[config.mk]
export PLATFORM = ihp-sg13g2
export DESIGN_NAME = uart_receiver
export DESIGN_NICKNAME = d
export VERILOG_FILES = /design/src/rtl/uart_receiver.sv
export SDC_FILE = /design/constraint.sdc
export NUM_CORES = 1
export LEC_CHECK = 0
export BUFFER_PORTS_ARGS = -buffer_cell sg13g2_buf_2
export CAP_MARGIN = 20
export CELL_PAD_IN_SITES_DETAIL_PLACEMENT = 0
export CELL_PAD_IN_SITES_GLOBAL_PLACEMENT = 1
export CORE_ASPECT_RATIO = 1.2
export CORE_MARGIN = 20
export CORE_UTILIZATION = 46
export DETAILED_ROUTE_END_ITERATION = 10
export GPL_TIMING_DRIVEN = 0
export PLACE_DENSITY = 0.82
export SYNTH_ARGS = -nofsm -noshare
export SYNTH_HDL_FRONTEND = slang
export SYNTH_SLANG_ARGS = --single-unit
[constraint.sdc]
create_clock -name clk -period 1.2 [get_ports clk]
set_clock_uncertainty 0.05 [all_clocks]
set_input_delay 0.36 -clock clk [delete_from_list [all_inputs] [get_ports clk]]
set_output_delay 0.36 -clock clk [all_outputs]
set_load 0.02 [all_outputs]
[src/rtl/uart_receiver.sv]
// UART receiver: start, 8 data bits (MSB first), even parity, stop; reports parity and framing errors.
// Define UART_RX_SYNC_EN to pass rx_in through a 2-flop synchronizer (adds 2 cycles of latency).
module uart_receiver #(
  parameter int unsigned CLKS_PER_BIT = 1
) (
  input  logic       clk,
  input  logic       rx_enable,
  input  logic       rx_in,
  output logic [7:0] rx_data_out,
  output logic       rx_valid,
  output logic       parity_err,
  output logic       framing_err,
  output logic       busy
);

  localparam int unsigned HALF  = (CLKS_PER_BIT - 1) / 2;
  localparam int unsigned CNT_W = $clog2(CLKS_PER_BIT) + 1;
  // START counts from the detect edge, so the mid-start sample is one count early
  localparam logic [CNT_W-1:0] START_LAST = CNT_W'((HALF > 0) ? (HALF - 1) : 0);
  localparam logic [CNT_W-1:0] BIT_LAST   = CNT_W'(CLKS_PER_BIT - 1);

  typedef enum logic [2:0] {
    S_WAIT_HIGH = 3'd0,
    S_IDLE      = 3'd1,
    S_START     = 3'd2,
    S_DATA      = 3'd3,
    S_PARITY    = 3'd4,
    S_STOP      = 3'd5
  } state_t;

  state_t           r_state;
  state_t           w_state_next;
  logic [CNT_W-1:0] r_clk_cnt;
  logic [2:0]       r_bit_cnt;
  logic [7:0]       r_shreg;
  logic             r_par_bit;
  logic             w_rx_s;
  logic             w_start_tick;
  logic             w_bit_tick;
  logic             w_cnt_clr;
  logic             w_cnt_inc;
  logic             w_busy_set;
  logic             w_busy_clr;
  logic             w_shift;
  logic             w_par_cap;
  logic             w_done;

`ifdef UART_RX_SYNC_EN
  logic r_sync1;
  logic r_sync2;

  always_ff @(posedge clk) begin
    if (rx_enable) begin
      r_sync1 <= 1'b1;
      r_sync2 <= 1'b1;
    end else begin
      r_sync1 <= rx_in;
      r_sync2 <= r_sync1;
    end
  end

  assign w_rx_s = r_sync2;
`else
  assign w_rx_s = rx_in;
`endif

  assign w_start_tick = (r_clk_cnt == START_LAST);
  assign w_bit_tick   = (r_clk_cnt == BIT_LAST);

  // State register
  always_ff @(posedge clk) begin
    if (rx_enable) r_state <= S_WAIT_HIGH;
    else           r_state <= w_state_next;
  end

  // Next-state logic
  always_comb begin
    w_state_next = r_state;
    case (r_state)
      S_WAIT_HIGH: if (w_rx_s) w_state_next = S_IDLE;
      S_IDLE:      if (!w_rx_s) w_state_next = (HALF == 0) ? S_DATA : S_START;
      S_START:     if (w_start_tick) w_state_next = w_rx_s ? S_IDLE : S_DATA;
      S_DATA:      if (w_bit_tick && (r_bit_cnt == 3'd7)) w_state_next = S_PARITY;
      S_PARITY:    if (w_bit_tick) w_state_next = S_STOP;
      S_STOP:      if (w_bit_tick) w_state_next = w_rx_s ? S_IDLE : S_WAIT_HIGH;
      default:     w_state_next = S_WAIT_HIGH;
    endcase
  end

  // Datapath strobes decoded from state and counters
  always_comb begin
    w_cnt_clr  = 1'b0;
    w_cnt_inc  = 1'b0;
    w_busy_set = 1'b0;
    w_busy_clr = 1'b0;
    w_shift    = 1'b0;
    w_par_cap  = 1'b0;
    w_done     = 1'b0;
    case (r_state)
      S_IDLE: begin
        if (!w_rx_s) begin
          w_cnt_clr  = 1'b1;
          w_busy_set = 1'b1;
        end
      end
      S_START: begin
        if (w_start_tick) begin
          w_cnt_clr  = 1'b1;
          w_busy_clr = w_rx_s;
        end else begin
          w_cnt_inc = 1'b1;
        end
      end
      S_DATA, S_PARITY, S_STOP: begin
        if (w_bit_tick) begin
          w_cnt_clr = 1'b1;
          w_shift   = (r_state == S_DATA);
          w_par_cap = (r_state == S_PARITY);
          w_done    = (r_state == S_STOP);
        end else begin
          w_cnt_inc = 1'b1;
        end
      end
      default: ;
    endcase
  end

  // Counters, shift register and registered outputs
  always_ff @(posedge clk) begin
    if (rx_enable) begin
      r_clk_cnt   <= '0;
      r_bit_cnt   <= '0;
      r_shreg     <= '0;
      r_par_bit   <= 1'b0;
      rx_data_out <= '0;
      rx_valid    <= 1'b0;
      parity_err  <= 1'b0;
      framing_err <= 1'b0;
      busy        <= 1'b0;
    end else begin
      rx_valid <= 1'b0;
      if (w_cnt_clr)      r_clk_cnt <= '0;
      else if (w_cnt_inc) r_clk_cnt <= r_clk_cnt + CNT_W'(1);
      if (w_busy_set) begin
        busy      <= 1'b1;
        r_bit_cnt <= '0;
      end
      if (w_busy_clr) busy <= 1'b0;
      if (w_shift) begin
        r_shreg   <= {r_shreg[6:0], w_rx_s};
        r_bit_cnt <= r_bit_cnt + 3'd1;
      end
      if (w_par_cap) r_par_bit <= w_rx_s;
      if (w_done) begin
        rx_data_out <= r_shreg;
        rx_valid    <= 1'b1;
        parity_err  <= (r_par_bit != (^r_shreg));
        framing_err <= ~w_rx_s;
        busy        <= 1'b0;
      end
    end
  end

endmodule

==> results of run 1 <==
## power breakdown
group | switching (mW) | total, mW | internal, mW
Clock | 0.191 | 0.345 | 0.154
Combinational | 0.184 | 0.335 | 0.151
Sequential | 0.0190 | 1.33 | 1.31
Total | 0.394 | 2.01 | 1.62
## layer usage
layer	track usage (%)	vias up	routed length [um]
Metal4	0	0	207
Metal2	13.8	456	2590
Metal5	0	-	0
Metal3	6.00	39	1440
Metal1	-	583	-
## final cells by class
class,count,area [um2],share of cell area [%]
Buffer,6,61.7,2.07
Inverter,12,65.3,2.20
Multi-Input combinational cell,94,956,32.2
Clock buffer,5,72.6,2.44
Tie cell,28,203,6.83
Timing Repair Buffer,26,241,8.11
Sequential cell,28,1370,46.2
## flip-flops by register name, indices dropped and copies added (netlist names)
register / flops
parity_err: 1
r_bit_cnt: 3
r_par_bit: 1
r_shreg: 8
rx_data_out: 8
rx_valid: 1
r_state: 3
framing_err: 1
busy: 1
r_clk_cnt: 1
## worst min-delay path: stages, from the launching register on
cell and delay (ns):
sg13g2_dfrbpq_1 0.18, sg13g2_a22oi_1 0.06, sg13g2_inv_1 0.03
## through the flow
stage / cells / hold WS, ns / area [um2] / power, mW / setup WS, ns
2_1_floorplan: 168 / 0.237 / 2630 / 1.55 / 0.220
6_report: 199 / 0.256 / 2970 / 2.01 / 0.0622
5_1_grt: 199 / 0.283 / 2970 / 2.08 / -0.0178
3_3_place_gp: 182 / 0.238 / 2760 / 1.60 / 0.0166
3_5_place_dp: 190 / 0.241 / 2820 / 1.62 / -0.186
4_1_cts: 197 / 0.255 / 2920 / 1.97 / 0.00516
## layout by cell type, fill, tap and decap left out, drive strengths merged
| master | netlist | layout |
|---|---|---|
| buf | 6 | 37 |
| a22oi | 10 | 10 |
| or4 | 1 | 1 |
| nand2b | 5 | 5 |
| a221oi | 1 | 1 |
| tiehi | 1 | 28 |
| inv | 12 | 12 |
| nand3b | 3 | 3 |
| o21ai | 6 | 6 |
| a21o | 2 | 2 |
| xnor2 | 8 | 8 |
| xor2 | 1 | 1 |
| dfrbpq | 28 | 28 |
| nand2 | 19 | 19 |
| a21oi | 14 | 14 |
| nor3 | 5 | 5 |
| and4 | 1 | 1 |
| and2 | 2 | 2 |
| nor2b | 4 | 4 |
| mux2 | 1 | 1 |
| nor4 | 1 | 1 |
| or2 | 1 | 1 |
| nor2 | 9 | 9 |
## repair_timing
item | 4_1_cts | 5_1_grt
setup endpoints to repair | 17 | 12
setup buffers | 2 | 2
gates resized for setup | 7 | 7
## worst min-delay path by stage
stage | end | from | slack (ns) | cells after the start
final | rx_data_out[5]$_SDFFE_PP0P_ | rx_data_out[5]$_SDFFE_PP0P_ | 0.26 | 2
after global routing | rx_data_out[0]$_SDFFE_PP0P_ | rx_data_out[0]$_SDFFE_PP0P_ | 0.28 | 2
after CTS | rx_data_out[5]$_SDFFE_PP0P_ | rx_data_out[5]$_SDFFE_PP0P_ | 0.26 | 2
after detailed placement | rx_data_out[5]$_SDFFE_PP0P_ | rx_data_out[5]$_SDFFE_PP0P_ | 0.24 | 2
after global placement | rx_data_out[4]$_SDFFE_PP0P_ | rx_data_out[4]$_SDFFE_PP0P_ | 0.24 | 2
after floorplan | r_bit_cnt[1]$_SDFFE_PP0P_ | r_bit_cnt[1]$_SDFFE_PP0P_ | 0.24 | 2
## cell families after synthesis
logic type	share of synthesized area, %
mux	0.745
flops	56.3
compound gates	13.5
simple gates	18.5
other cells	0.298
buf+inv	5.21
xor+xnor	5.36
==> run summary, run 1 <==
Setup repair after global routing could not meet its margin everywhere. The highest ir drop seen on vdd came out at 5080 uV. The total power density per cell area is 677 nW/um2.

The worst path required time is 1.22 ns. The setup total negative slack came out at 0 ns. The end of the worst register-to-register path is r_state[1]$_SDFFE_PP0P_.

Entering global routing, the biggest net connects 9 pins. The number of iterations in the first detailed-routing pass came out at 4. The number of distinct library cells after synthesis is 28.

The register area share after synthesis is 56.3%. In this run the biggest area consumer among cell types represents 56.3% of the synthesized area. Dividing the detail-routed wire length by the instance count gives 21.3 um.

The max-cap violation count is 0. The H-tree was split into 2 levels. The placeable core area came out at 5010 um2.

The count of cell instances traversed by the critical path came out at 7. The critical path capture point type is a flop. The clock drives 28 sinks. At the end of routability-driven placement, the weighted congestion stood at 0.464. The setup check on the worst reg-to-reg path leaves a slack of 0.06 ns. The total of fill cells in the finished design came out at 277. The total global routing overflow is 0.

During placement, the flow inserted port buffers numbering 14. For this configuration, the core starts out at a cell density of 48.7%. The number of top-level design ports came out at 15.

The final number of hold-violating endpoints is 0. The critical path data arrival time came out at 1.16 ns. Setup violations remaining at the end of the flow were counted as 0. In this run the critical register-to-register path is launched from r_state[1]$_SDFFE_PP0P_.

The insertion delay to the later sink of the worst-skew pair is 0.20 ns. The total number of tap cells came out at 0. The detail route stage leaves a number of antenna-violating nets equal to 0. The count of vias placed by the detailed router is 1078. The share of post-route cells with drive strength above 1 came out at 19.1%. Walking the worst path, the cells encountered are buf_4 > nor2b_2 > buf_2 > o21ai_1 > o21ai_1 > or4_1 > a21oi_1. The DRC violations left is 0. The number of vias per cell after detailed routing came out at 5.42. The number of antenna diodes in the final layout is 0. The maximum number of buffers from clock root to sink is 2. The global-route usage over all layers came out at 4.70%. The chip height came out at 120 um.

The most used flip-flop cell after synthesis is sg13g2_dfrbpq_1. Measured in cells, the most critical reg-to-reg path has a length of 7. CTS placed an instance of sg13g2_buf_4 at the clock tree root. The TritonCTS clock tree is done.

Hold repair after CTS inserted 0 buffers. In the synthesized netlist, the cells that appear most often are sg13g2_dfrbpq_1, sg13g2_nand2_1, sg13g2_a21oi_1. The aggregate routed wire length came out at 4.25 mm. The via count of the first global-routing pass is 1058. The worst-case headroom to the max-slew limit came out at 93.1%.

The maximum clock frequency is 879 MHz. The final core utilization came out at 59.4%. The synthesized area divided by synthesized cell count is 17.3 um2. The number of antenna violations at the first check in global routing was 0.

The die footprint is 12700 um2. The tightest min-delay check is of the flop to flop type. The number of clock buffers added by TritonCTS is 5. The beginning of the critical path is r_state[1]$_SDFFE_PP0P_. The clock slew at the register clock pins of the worst setup and hold paths is 0.05 ns. The shortest clock period the worst path allows after layout is 1.14 ns.

The die outline width is 106 um. The worst setup path endpoint is r_state[1]$_SDFFE_PP0P_. The worst setup path is of the flop to flop kind. The cell family contributing the most delay on the critical path is simple AND/OR/NAND/NOR gates. The number of pins exceeding their max-slew limit in the final report was 0. The global-route wire length before repair came out at 6.50 mm. The most common cell type on the critical path is sg13g2_o21ai_1. The detailed router finished its first iteration with 82 violations. The synthesized netlist cell count is 141. From synthesis to final layout, the design area changed by 22.0%.

STA classifies the critical path startpoint as a flop. The cell area after technology mapping is 2440 um2. The number of buffers and inverters on the critical path is 2. The slowest cell on the critical path is sg13g2_or4_1. The slew at the pin closest to its max-slew limit came out at 0.173 ns. The flow ran to the end, and the final reports show no timing, DRC or antenna violations. The max-fanout violation count is 0. Of all nets on the critical path, the largest fanout is 8. For this run, the number of Yosys warnings is 1.

The synthesized design spends more area on one cell type than any other, namely sg13g2_dfrbpq_1. The leakage power of the design is 138 nW. The number of standard-cell rows in the floorplan is 20. For this run, the post-layout net count is 204.

The placed wire-length estimate is 3.16 mm. In the post-synthesis netlist, the cell with the most instances is sg13g2_dfrbpq_1. The register bit total from synthesis is 28. By area the synthesized netlist is led by sg13g2_dfrbpq_1, sg13g2_nand2_1, sg13g2_a21oi_1.

The biggest cell delay along the critical path is 0.21 ns. After layout, the worst path uses 94.8% of the clock period.
Power figures use the tool's default switching activity.
==> run 2: changes to the inputs <==
--- a/config.mk
+++ b/config.mk
@@ -9,7 +9,6 @@
 export CAP_MARGIN = 20
 export CELL_PAD_IN_SITES_DETAIL_PLACEMENT = 0
 export CELL_PAD_IN_SITES_GLOBAL_PLACEMENT = 1
-export CORE_ASPECT_RATIO = 1.2
 export CORE_MARGIN = 20
 export CORE_UTILIZATION = 46
 export DETAILED_ROUTE_END_ITERATION = 10
==> run 2 against run 1 <==
Effect of this change:
- via count shrank 1.6%
- final area is essentially flat
- sequential share of layout area grew 0.15 points
- sequential power is essentially flat
- first-iteration DRC count shrank 26%
- largest power group unchanged
- setup slack gained 0.0050 ns
- hold slack lost 0.00064 ns
- critical path type is now input pin to flop
- power shrank 0.20%
- non-clock buffer count is the same
- combinational power shrank 1%
- critical path depth is the same
==> run summary, run 2 (synthesis gave the netlist of run 1 again) <==
The combinational power share is 16.5%. For this design the ratio of total power to cell area is 675 nW/um2. STA classifies the critical path endpoint as a flop.

In this run the worst path has a maximum fanout of 8. OpenSTA, run right after detailed placement, puts the worst setup slack at -0.144 ns. The number of iterations in the first detailed-routing pass is 4. The floorplan step set the die height to 113 um. The clock network burns 17.1% of the power. In this run switching power makes up 19.3% of total power.

The Metal4 wire length came out at 192 um. For this block, wires on Metal2 add up to 2.13 mm. The wire-length estimate of the detail-placed layout is 3.00 mm. The clock period could shrink to 1.13 ns. The max-fanout violation count is 0. In this run the deepest clock path goes through 2 buffers. The via count of the first global-routing pass was 1122. Setup violations remaining at the end of the flow were counted as 0. The number of standard-cell rows in the floorplan is 18. The routed wire length on Metal3 came out at 1.70 mm. 0 antenna diodes ended up in the layout. 15 I/O pins were placed.

The insertion delay to the later sink of the worst-skew pair came out at 0.19 ns. The final number of hold-violating endpoints came to 0. The sequential power share is 66.4%.

The root buffer cell chosen for the clock tree is sg13g2_buf_4. The routed wire length per instance is 20.3 um. The TritonCTS buffer count is 5. In this run the critical register-to-register path is captured at r_state[1]$_SDFFE_PP0P_. The critical path ends at parity_err$_SDFFE_PP0P_. The area of all placed cells without fillers is 2980 um2.

The worst-case IR drop observed on VDD is 4540 uV. The worst setup path is of the input pin to flop kind. TritonCTS built the clock tree. The number of violations reported at the end of detailed-routing iteration 0 is 61.

The biggest cell delay along the critical path is 0.19 ns. The number of cells on the worst reg-to-reg path came out at 7. The global placer's final weighted congestion came out at 0.466.

The number of vias per cell after detailed routing is 5.33. The switching power total is 0.387 mW. Headroom to the max-slew limit came out at 92.7%.

The library cell used most frequently in the layout, excluding fill and tap cells, is sg13g2_tiehi. The placeable core area came out at 4930 um2. After layout, the worst setup slack is 0.0672 ns.

The library cells used most frequently in the layout, excluding fill and tap cells, are sg13g2_tiehi, sg13g2_dfrbpq_1, sg13g2_nand2_1, sg13g2_buf_2, sg13g2_a21oi_1. Walking the worst path, the cells encountered are buf_2 > buf_1 > buf_1 > nor2_2 > buf_1 > and2_1 > a21o_1. The flow ran to the end, and the final reports show no timing, DRC or antenna violations. The clock slew at the register clock pins of the worst setup and hold paths is 0.05 ns. The total number of tap cells came out at 0. The number of H-tree levels is 2.

The net count of the finished layout is 204. Input and output buffers added on the ports amount to 14. Once the floorplan was initialized, standard cells occupied 49.4% of the core. In this run the critical register-to-register path is launched from r_state[1]$_SDFFE_PP0P_.

The worst path required time is 1.23 ns. Of the cells placed in the final design, the portion with a size suffix greater than 1 is 19.6%. The placed standard-cell area is 2820 um2. The first global-routing pass estimated 6.52 mm of wire. The startpoint type of the worst setup path is an input pin.

The most common cell type on the critical path is sg13g2_buf_1. The max-cap violation count is 0. The largest registers in the layout are r_shreg x8, rx_data_out x8. The TritonCTS sink count came out at 28. The slew at the pin closest to its max-slew limit is 0.182 ns.

Entering global routing, the biggest net connects 9 pins. The internal power came out at 1.62 mW. In this run the most critical hold path is launched from rx_data_out[2]$_SDFFE_PP0P_. The die outline width came out at 113 um. After global routing the overflow that remains totals 0. The die footprint came out at 12700 um2. The critical path data arrival time is 1.16 ns. Across every metal layer, demand over resource in global routing totals 4.64%.

Derived from the worst setup path, the maximum achievable clock frequency is 883 MHz. The count of vias placed by the detailed router came out at 1061. The DRC violations left is 0. Among all stages on the critical path, the largest delay is contributed by sg13g2_buf_1. The number of antenna violations at the first check in global routing came out at 0. For this design the static power due to leakage is 133 nW. The number of routed nets with antenna violations is 0. The register-to-register path setup slack is 0.08 ns.

The aggregate routed wire length is 4.03 mm. The min-delay analysis places its worst path in the category flop to flop. From synthesis to final layout, the design area changed by 22.1%. After layout, the worst path uses 94.4% of the clock period.

Tracing the worst setup path back leads to its startpoint at rx_enable. The number of pins exceeding their max-slew limit in the final report came out at 0.
==> run 2: cell types whose count changed in the layout (fill, tap and decap cells not counted) <==
cell             change
sg13g2_nand2b_1      +1
sg13g2_buf_4         -1
sg13g2_nand2b_2      -1
sg13g2_dfrbpq_2      +3
sg13g2_buf_8         +1
sg13g2_nor3_1        +1
sg13g2_dfrbpq_1      -3
sg13g2_nor3_2        -1
==> run 2: worst min path at each step <==
stage	to	slack (ns)	cells past startpoint
2_1_floorplan	r_bit_cnt[1]$_SDFFE_PP0P_	0.24	2
3_3_place_gp	framing_err$_SDFFE_PP0P_	0.24	2
3_5_place_dp	rx_data_out[4]$_SDFFE_PP0P_	0.24	2
4_1_cts	rx_data_out[4]$_SDFFE_PP0P_	0.26	2
5_1_grt	rx_data_out[4]$_SDFFE_PP0P_	0.27	2
6_report	rx_data_out[2]$_SDFFE_PP0P_	0.26	2
==> run 2: layer usage <==
metal	vias to the layer above	track usage, %	part of all wire [%]
Metal5	-	0	0
Metal1	585	-	-
Metal4	0	0.231	4.8
Metal2	448	11.7	53
Metal3	28	7.21	42
==> run 2: worst max-delay path: cells and delay by family <==
| family | cells | cell delay (ns) |
|---|---|---|
| AOI/OAI and AO/OA | 1 | 0.06 |
| and+or+nand+nor | 2 | 0.24 |
| buffers and inverters | 4 | 0.49 |
==> run 2: power by group through the flow <==
stage | Sequential, mW | Combinational, mW | Clock (mW)
floorplan | 1.35 | 0.194 | 0
global placement | 1.35 | 0.246 | 0
detailed placement | 1.34 | 0.273 | 0
CTS | 1.33 | 0.295 | 0.355
global route | 1.34 | 0.365 | 0.385
finish | 1.33 | 0.331 | 0.345
==> run 2: cell type report <==
class	count	area [um2]
flip-flops and latches	28	1380
plain buffers	6	61.7
multi-input cells	94	943
clock buffers	5	72.6
tie cells	28	203
fillers	274	1960
inverters	12	65.3
repair buffers	26	250
==> run 2: timing repair <==
item,4_1_cts,5_1_grt
pin swaps,1,2
setup endpoints to repair,17,17
setup buffers,2,2
resized for setup,6,10
hold buffers,0,0
==> run 2: metrics by stage <==
step	utilization, %	cells	hold WS [ns]	power, mW	setup TNS, ns
detailed placement	57.1	190	0.240	1.62	-1.40
global route	60.3	199	0.269	2.09	-0.0130
floorplan	-	168	0.237	1.55	0
CTS	59.1	197	0.256	1.97	0
finish	60.3	199	0.255	2.01	0
global placement	56.0	182	0.236	1.60	0
